[src/rtl/operand_forward_stage.sv]
// ID/EX pipeline register with EX/MEM/WB operand forwarding, load-use stall
// detection, branch flush and a saturating stall counter.
module operand_forward_stage #(
    parameter int CTRL_W = 8,
    parameter int CNT_W  = 16
) (
    input  logic              clk,
    input  logic              reset,
    input  logic              id_valid,
    input  logic [3:0]        id_ra,
    input  logic [3:0]        id_rb,
    input  logic [3:0]        id_rc,
    input  logic              id_use_a,
    input  logic              id_use_b,
    input  logic              id_use_c,
    input  logic [31:0]       pa,
    input  logic [31:0]       pb,
    input  logic [31:0]       pc,
    input  logic [3:0]        id_rd,
    input  logic              id_le,
    input  logic              id_load,
    input  logic [CTRL_W-1:0] id_ctrl,
    input  logic [31:0]       ex_result,
    input  logic [3:0]        mem_rd,
    input  logic              mem_le,
    input  logic [31:0]       mem_result,
    input  logic [3:0]        wb_rd,
    input  logic              wb_le,
    input  logic [31:0]       wb_result,
    input  logic              flush,
    output logic              ex_valid,
    output logic [31:0]       ex_opa,
    output logic [31:0]       ex_opb,
    output logic [31:0]       ex_opc,
    output logic [3:0]        ex_rd,
    output logic              ex_le,
    output logic              ex_load,
    output logic [CTRL_W-1:0] ex_ctrl,
    output logic              stall,
    output logic [CNT_W-1:0]  stall_cnt
);

    logic              ex_valid_reg;
    logic [2:0][31:0]  ex_op_reg;
    logic [3:0]        ex_rd_reg;
    logic              ex_le_reg;
    logic              ex_load_reg;
    logic [CTRL_W-1:0] ex_ctrl_reg;
    logic [CNT_W-1:0]  stall_cnt_reg;

    logic [2:0][3:0]   src_r;
    logic [2:0]        src_use;
    logic [2:0][31:0]  src_p;
    logic [2:0][31:0]  fwd_op;
    logic [2:0]        hazard;
    logic              capture;

    assign src_r   = {id_rc, id_rb, id_ra};
    assign src_use = {id_use_c, id_use_b, id_use_a};
    assign src_p   = {pc, pb, pa};

    genvar gi;
    generate
        for (gi = 0; gi < 3; gi++) begin : g_src
            logic fwd_en;
            logic ex_hit;
            logic mem_hit;
            logic wb_hit;

            // R15 is the PC and is never forwarded.
            assign fwd_en  = src_use[gi] && (src_r[gi] != 4'd15);
            assign ex_hit  = ex_valid_reg && ex_le_reg && !ex_load_reg && (ex_rd_reg == src_r[gi]);
            assign mem_hit = mem_le && (mem_rd == src_r[gi]);
            assign wb_hit  = wb_le && (wb_rd == src_r[gi]);

            assign fwd_op[gi] = !fwd_en ? src_p[gi]  :
                                ex_hit  ? ex_result  :
                                mem_hit ? mem_result :
                                wb_hit  ? wb_result  :
                                          src_p[gi];

            // Load data is not available until MEM, so a load in EX forces a bubble.
            assign hazard[gi] = id_valid && fwd_en && ex_valid_reg && ex_load_reg &&
                                ex_le_reg && (ex_rd_reg == src_r[gi]);
        end
    endgenerate

    assign stall   = !flush && (|hazard);
    assign capture = !flush && !stall && id_valid;

    always_ff @(posedge clk or posedge reset) begin
        if (reset) begin
            ex_valid_reg  <= 1'b0;
            ex_op_reg     <= '0;
            ex_rd_reg     <= '0;
            ex_le_reg     <= 1'b0;
            ex_load_reg   <= 1'b0;
            ex_ctrl_reg   <= '0;
            stall_cnt_reg <= '0;
        end else begin
            ex_valid_reg <= capture;
            ex_le_reg    <= capture && id_le;
            ex_load_reg  <= capture && id_load;
            ex_rd_reg    <= capture ? id_rd   : 4'd0;
            ex_ctrl_reg  <= capture ? id_ctrl : '0;
            ex_op_reg    <= capture ? fwd_op  : '0;
            if (stall && (stall_cnt_reg != {CNT_W{1'b1}})) begin
                stall_cnt_reg <= stall_cnt_reg + {{(CNT_W-1){1'b0}}, 1'b1};
            end
        end
    end

    assign ex_valid  = ex_valid_reg;
    assign ex_opa    = ex_op_reg[0];
    assign ex_opb    = ex_op_reg[1];
    assign ex_opc    = ex_op_reg[2];
    assign ex_rd     = ex_rd_reg;
    assign ex_le     = ex_le_reg;
    assign ex_load   = ex_load_reg;
    assign ex_ctrl   = ex_ctrl_reg;
    assign stall_cnt = stall_cnt_reg;

endmodule

[config.mk]
export PLATFORM = asap7
export DESIGN_NAME = operand_forward_stage
export DESIGN_NICKNAME = d
export VERILOG_FILES = /design/src/rtl/operand_forward_stage.sv
export SDC_FILE = /design/constraint.sdc
export NUM_CORES = 1
export LEC_CHECK = 0
export BUFFER_PORTS_ARGS = -buffer_cell BUFx2_ASAP7_75t_R
export CORE_UTILIZATION = 44
export CORNER = BC
export CTS_CLUSTER_DIAMETER = 40
export DETAILED_ROUTE_END_ITERATION = 10
export PLACE_DENSITY = 0.79
export SYNTH_ARGS = -nofsm -noshare
export SYNTH_HDL_FRONTEND = slang
export SYNTH_SLANG_ARGS = --single-unit
[constraint.sdc]
# times in ps, capacitances in fF
create_clock -name clk -period 915 [get_ports clk]
set_clock_uncertainty 5 [all_clocks]
set_input_delay 274.5 -clock clk [delete_from_list [all_inputs] [get_ports clk]]
set_output_delay 274.5 -clock clk [all_outputs]
set_load 2 [all_outputs]
# --- Word-level counts from Yosys, hierarchy flattened ---
# Cells that the tools add are included.
totals:
  input_bits: 235
  word_cells: 77
  regBits: 127
  output_inout_bits: 128
classes:
  n_eq_ne: 13
  addsub: 1
  n_reduce_logical: 39
  mux: 15
op_table:
  columns: ["op", "count"]
  rows:
  - ["two-way mux 32 bit", 12]
  - ["two-way mux 96 bit", 1]
  - ["equality test 4 bit", 9]
  - ["logical AND 1 bit", 35]
  - ["adder 16 x 1 -> 16 bit (second input constant)", 1]
  - ["inequality test 16 bit (second input constant)", 1]
  - ["inequality test 4 bit (second input constant)", 3]
  - ["two-way mux 8 bit", 1]
  - ["two-way mux 4 bit", 1]
  - ["logical NOT 1 bit", 3]
  - ["OR reduction 3 bit", 1]

# --- Logic depth before layout (Yosys ltp) ---
# Gate-level depths: netlist of run 1.
logic_depth:
  ltp_word: 13
  ltp_mapped: 8
  ltp_nobuf: 6

# --- Least setup slack after synthesis of run 1 ---
# No wires, ideal clock.
synth_path:
  path_type: "input to output"
  startpoint: "in id_ra[1]"
  endpoint: "out stall"
  path_buffers: 1
  stages: 6
  t_required_ps: 635.5
  slack_ps: 234.4
  arrival_time_ps: 401.1
  path_cell_list: "AND4x1 > NOR2x1 > AO32x1 > OAI21x1 > BUFx3 > INVx1"
synth_between:
  elab_chain_len: 9
  word_cells_on_any_way: 10
  cone_classes: "eq/ne (2); reduce/logical (8)"
synth_rtl:
  columns: ["element", "line", "rtl"]
  rows:
  - ["from (decl)", "10", "input logic [3:0] id_ra,"]
  - ["inequality test 4 bit", "71", "assign fwd_en = src_use[gi] && (src_r[gi] != 4'd15);"]
  - ["logical AND 1 bit", "71", null]
  - ["logical AND 1 bit (4 in series)", "83", "assign hazard[gi] = id_valid && fwd_en && ex_valid_reg && ex_load_reg &&"]
  - ["logical AND 1 bit *", "84", "ex_le_reg && (ex_rd_reg == src_r[gi]);"]
  - ["OR reduction 3 bit *", "88", "assign stall = !flush && (|hazard);"]
  - ["logical AND 1 bit *", "88", null]
  - ["to (decl)", "39", "output logic stall,"]
# Every way passes the cells marked *; elsewhere a longest branch is shown, timed or not.

# --- Worst setup path in the final report of run 1 ---
# Ends and elaborated chain as after synthesis.

==> reports/results.ini, run 1 <==
[status]
status=finished clean

[cts]
cts-root-buf=BUFx4
cts.sinks=127
clock_latency_ps=64
cts_buffers=17
ctsResizeCount=0
htreeDepth=4
clk_path_buf_depth=2
clkTransAtPathRegs_ps=12
hold_buffers=0
postCtsSetupBuffers=0
cts_tree=built

[worst_setup_path]
startpoint_type=input port
rr_startpoint=ex_rd[2]
cp_slowest_cell=AO32x1
critPathBufInv=5
max_stage_delay_ps=37
timing.reg2reg.setup_slack_ps=547
path_cells=BUFx2 -> AND4x1 -> NOR2x1 -> BUFx3 -> AO32x1 -> OAI21x1 -> BUFx3 -> INVx1 -> BUFx2
critPathKind=in2out
worst-path-max-fanout=33
crit_family=buffers and inverters
rr_worst_depth=8
required_ps=636
worstPathArrival_ps=467
r2r_end=ex_opc[4]
end_kind=output pin

[place]
placed_cell_area_sq_um=166
dpl.hpwl_microns=3500
pre_cts_ws_ps=171
io_buffers=362
gp_congestion=0.589

[detailed_routing]
ant_nets=0
first_pass_iters=5
viasPerCell=8.41
vias=13500
drtIter0Drc=564
wire_per_inst_microns=3.07
drc=0
wirelength_microns=4920

[synthesis]
synth.avg_cell_area_sq_um=0.132
yosysUniqueCellTypes=30
ys_warn_count=1
synth.area.top_cells=DFFASRHQNx1 (35%), AO221x1 (13%), OA211x2 (8.2%), AO21x1 (8.1%), OA21x2 (7.2%)
synth_top_area_share_pct=34.8
yosys.area.top_type=DFFASRHQNx1
async_flop_share_pct=100
ys_top_cells_by_count=INVx1 (141), AO21x1 (128), AO221x1 (128)
yosysMostFrequentCell=INVx1
yosys_most_used_dff=DFFASRHQNx1
postSynthCellCount=1046
synth.cell_area_sq_um=138
yosysSeqAreaShare_pct=34.8
synth-seq-cells=127

[global_route]
grt_pass1_wl_microns=7080
track_usage_pct=14.8
grt_max_degree=68
grt_pass1_vias=12000
overflow=0

[timing]
setup_tns_ps=0
min_period_ps=747
fmax_mhz=1340
fin_ws_ps=168
rsz0062_at_grt=no
maxSlewHeadroom_pct=22.8
post-route-period-util_pct=81.6
final-hold-violation-count=0
worst_pin_slew_ps=247
finalMaxSlewViolations=0
setup_violations=0

[min_path]
hold_path_depth=1
min_to=stall_cnt[15]
hold_start=stall_cnt[15]
hold_path.class=reg2reg

[cells_and_area]
final_util_pct=55.7
fillers=1631
area_growth_pct=24.7
drive_gt1_share_pct=47.6
diodes=0
final_area_sq_um=173
finalNetCount=1692

[pwr]
vdd_drop_max_uv=1250
p_sw_share_pct=35.5
p_leak_uw=0.0864
power_density_nw_per_um2=3230
intPower_uw=360
sequentialPowerShare_pct=26.9
switching_power_uw=198
p_clk_share_pct=41.4
pwr-share-comb_pct=31.7

[floorplanning]
initial_core_util_pct=44.7
dieArea_sq_um=389
placementRows=65
die_x_microns=19.7
coreArea_sq_um=310
fp.dieH_microns=19.7
pin_count=363

[run]
drv_cap=0

[metal layers]
| metal | track usage [%] | wire (microns) | vias up |
|---|---|---|---|
| M1 | - | - | 4553 |
| M2 | 31.5 | 1390 | 6841 |
| M3 | 29.4 | 2250 | 1752 |
| M4 | 6.83 | 987 | 302 |
| M5 | 5.11 | 287 | 2 |
| M6 | 0 | 1 | 0 |
| M7 | 0 | 0 | - |
[cell families after synthesis]
group	share of synthesized area (%)
flip-flops	34.8
XOR/XNOR	5.45
buffers and inverters	10.3
other	0.0316
AND/OR/NAND/NOR	11.9
AO/OA/AOI/OAI	37.5
[worst max-delay path by stage]
stage            end  depth (start not counted)  slack (ps)     start
3_5_place_dp   stall                          9         171  id_ra[1]
2_1_floorplan  stall                          6         234  id_ra[1]
3_3_place_gp   stall                          9         171  id_ra[1]
4_1_cts        stall                          9         171  id_ra[1]
5_1_grt        stall                          9         162  id_ra[1]
6_report       stall                          9         168  id_ra[1]
[cell type report]
cell class	instances	area, sq um	share of cell area, %
inverters	141	6.20	3.59
repair buffers	367	26.8	15.5
multi-input cells	676	75.9	44.0
flip-flops and latches	127	48.1	27.9
tie cells	127	5.55	3.22
clock buffers	18	3.60	2.09
clock inverters	14	2.51	1.45
well taps	130	3.79	2.20
[cells in the final DEF, fill, tap and decap left out, drive strengths merged, types with 2 or more instances in the layout]
cell type | synthesis | final
NAND2 | 5 | 5
NOR3 | 3 | 3
BUF | 101 | 385
AND2 | 53 | 53
OA21 | 98 | 98
OA211 | 97 | 97
XOR2 | 24 | 24
AO21 | 128 | 128
OR2 | 3 | 3
AND5 | 2 | 2
INV | 141 | 150
OR4 | 9 | 9
AND4 | 6 | 6
OAI21 | 3 | 3
XNOR2 | 23 | 23
TIEHI | 1 | 127
DFFASRHQN | 127 | 127
AO221 | 128 | 128
OR3 | 11 | 11
OR5 | 5 | 5
NOR2 | 4 | 4
CKINVDC | 0 | 5
NAND3 | 3 | 3
AND3 | 68 | 68
[through the flow]
stage / hold WS (ps) / total power [uW] / std cells
floorplan: 32.9 / 273 / 1172
global placement: 34.4 / 325 / 1568
detailed placement: 34.6 / 327 / 1568
CTS: 34.9 / 555 / 1600
global route: 35.7 / 571 / 1600
finish: 35.0 / 557 / 1600
[power by group through the flow]
stage / Combinational, uW / Clock (uW) / Sequential [uW]
2_1_floorplan: 120 / 0 / 153
3_3_place_gp: 172 / 0 / 153
3_5_place_dp: 174 / 0 / 153
4_1_cts: 174 / 232 / 150
5_1_grt: 182 / 239 / 150
6_report: 177 / 231 / 150
No activity file was read; power rests on OpenSTA's default activity.
==> inputs of run 2 (changes only) <==
--- a/config.mk
+++ b/config.mk
@@ -5,12 +5,13 @@
 export SDC_FILE = /design/constraint.sdc
 export NUM_CORES = 1
 export LEC_CHECK = 0
+export ABC_AREA = 1
 export BUFFER_PORTS_ARGS = -buffer_cell BUFx2_ASAP7_75t_R
 export CORE_UTILIZATION = 44
 export CORNER = BC
 export CTS_CLUSTER_DIAMETER = 40
 export DETAILED_ROUTE_END_ITERATION = 10
-export PLACE_DENSITY = 0.79
+export PLACE_DENSITY = 0.76
 export SYNTH_ARGS = -nofsm -noshare
 export SYNTH_HDL_FRONTEND = slang
 export SYNTH_SLANG_ARGS = --single-unit
==> constraint.sdc (replaced) <==
# times in ps, capacitances in fF
create_clock -name clk -period 693 [get_ports clk]
set_clock_uncertainty 5 [all_clocks]
set_input_delay 207.9 -clock clk [delete_from_list [all_inputs] [get_ports clk]]
set_output_delay 207.9 -clock clk [all_outputs]
set_load 2 [all_outputs]
==> reports/results.ini, run 2 <==
[timing]
final-hold-violation-count=0
fmax_mhz=1770
worst_pin_slew_ps=277
setup_tns_ps=0
post-route-period-util_pct=81.4
setup_violations=0
min_period_ps=564
finalMaxSlewViolations=0
maxSlewHeadroom_pct=13.4
rsz0062_at_grt=no

[cts]
clkTransAtPathRegs_ps=12
ctsResizeCount=0
clk_path_buf_depth=2
cts_tree=built
htreeDepth=4
cts.sinks=127
cts_buffers=17
hold_buffers=0
cts-root-buf=BUFx4
postCtsSetupBuffers=0
clock_latency_ps=65

[detailed_routing]
m3WireLength_microns=2610
drc=0
wirelength_microns=5450
first_pass_iters=4
viasPerCell=7.61
wire_per_inst_microns=2.79
drtIter0Drc=217
vias=14900
m4WireLength_microns=853
wl_m2_microns=1730
ant_nets=0

[synthesis]
synth_top_area_share_pct=27.8
async_flop_share_pct=100
yosysMostFrequentCell=AOI21x1
ys_top_cells_by_count=AOI21x1 (292), OAI21x1 (223), INVx1 (175)
ys_warn_count=1
synth.avg_cell_area_sq_um=0.126
yosysUniqueCellTypes=28
postSynthCellCount=1378
synth.cell_area_sq_um=173
yosysSeqAreaShare_pct=27.8
synth.area.top_cells=DFFASRHQNx1 (28%), AOI21x1 (20%), OAI21x1 (15%), NAND2x1 (7.5%), NAND3x1 (6.4%)
synth-seq-cells=127
yosys.area.top_type=DFFASRHQNx1
yosys_most_used_dff=DFFASRHQNx1

[floorplanning]
initial_core_util_pct=44.4
coreArea_sq_um=391
dieArea_sq_um=478
fp.dieH_microns=21.9
die_x_microns=21.9
pin_count=363
placementRows=73

[pwr]
p_leak_uw=0.108
vdd_drop_max_uv=1730
power_density_nw_per_um2=3750

[cells_and_area]
finalNetCount=2028
final_cell_mix=BUFx2 (362), AOI21x1 (292), OAI21x1 (223)
diodes=0
area_growth_pct=20.4
drive_gt1_share_pct=27.4
layout_commonest_cell=BUFx2
final_util_pct=53.5

[worst_setup_path]
worstPathArrival_ps=351
startpoint_type=input port
rr_worst_depth=9
critPathKind=in2out
end_kind=output pin
worst-path-max-fanout=5
required_ps=480

[global_route]
overflow=0
grt_max_degree=67
grt_pass1_wl_microns=8110
grt_pass1_vias=14000
track_usage_pct=13.8

[place]
dpl.hpwl_microns=3880
gp_congestion=0.582
io_buffers=362

[status]
status=finished clean

[min_path]
hold_path_depth=3
hold_path.class=reg2reg

[run]
drv_cap=0

==> run 2: cell type report <==
cell class / instances / area, sq um
Clock buffer: 24 / 4.65
Tie cell: 127 / 5.55
Clock inverter: 8 / 0.612
Sequential cell: 127 / 48.1
Fill cell: 2051 / 182
Inverter: 177 / 7.86
Multi-Input combinational cell: 958 / 109
Timing Repair Buffer: 385 / 28.8
Tap cell: 146 / 4.26
==> run 2: worst max-delay path, cell delays in order <==
cell and delay (ps):
BUFx2 16, XNOR2x2 27, NOR2x1 12, NAND2x1 15, NOR2x1 12, NOR2x1 10
AOI21x1 25, BUFx2 23
==> run 2: per-layer routing <==
layer	track usage, %	vias to the layer above	share of wire (%)
M1	-	5265	-
M2	29.7	7971	32
M3	27.3	1351	48
M4	6.10	265	16
M5	4.44	0	4.8
M6	0	0	0
M7	0	-	0
==> run 2: through the flow <==
stage / area (sq um) / power [uW] / hold slack [ps] / setup slack (ps) / instances
final: 209 / 783 / 50.1 / 129 / 1952
after global routing: 209 / 806 / 53.5 / 125 / 1952
after CTS: 209 / 782 / 49.2 / 130 / 1952
after detailed placement: 204 / 467 / 48.7 / 131 / 1920
after global placement: 204 / 465 / 47.4 / 131 / 1920
after floorplan: 179 / 381 / 49.4 / 169 / 1504
==> run 2: power by group <==
group          total (uW)  switching (uW)  internal [uW]
Combinational         279             177            102
Clock                 316             125            191
Sequential            188            4.47            184
Total                 783             306            476
==> run 2: logic make-up (layout without fill, tap and decap cells) <==
group / after synthesis / after routing / synth area share (%)
AO/OA/AOI/OAI: 615 / 615 / 39.7
AND/OR/NAND/NOR: 288 / 288 / 17.7
buffers and inverters: 292 / 594 / 9.66
other: 1 / 127 / 0.0252
XOR/XNOR: 55 / 55 / 5.09
flip-flops: 127 / 127 / 27.8
==> run 2: final timing paths <==
| path | startpoint | to | slack, ps |
|---|---|---|---|
| worst max register to register | ex_rd[1] | ex_opa[11] | 328 |
| worst max-delay path | id_ra[0] | stall | 129 |
| worst min-delay path | stall_cnt[14] | stall_cnt[14] | 50 |
| worst min register to register | stall_cnt[14] | stall_cnt[14] | 50 |
| max in group asynchronous | reset | ex_rd[3] | 423 |
| min in group asynchronous | reset | ex_ctrl[3] | 160 |
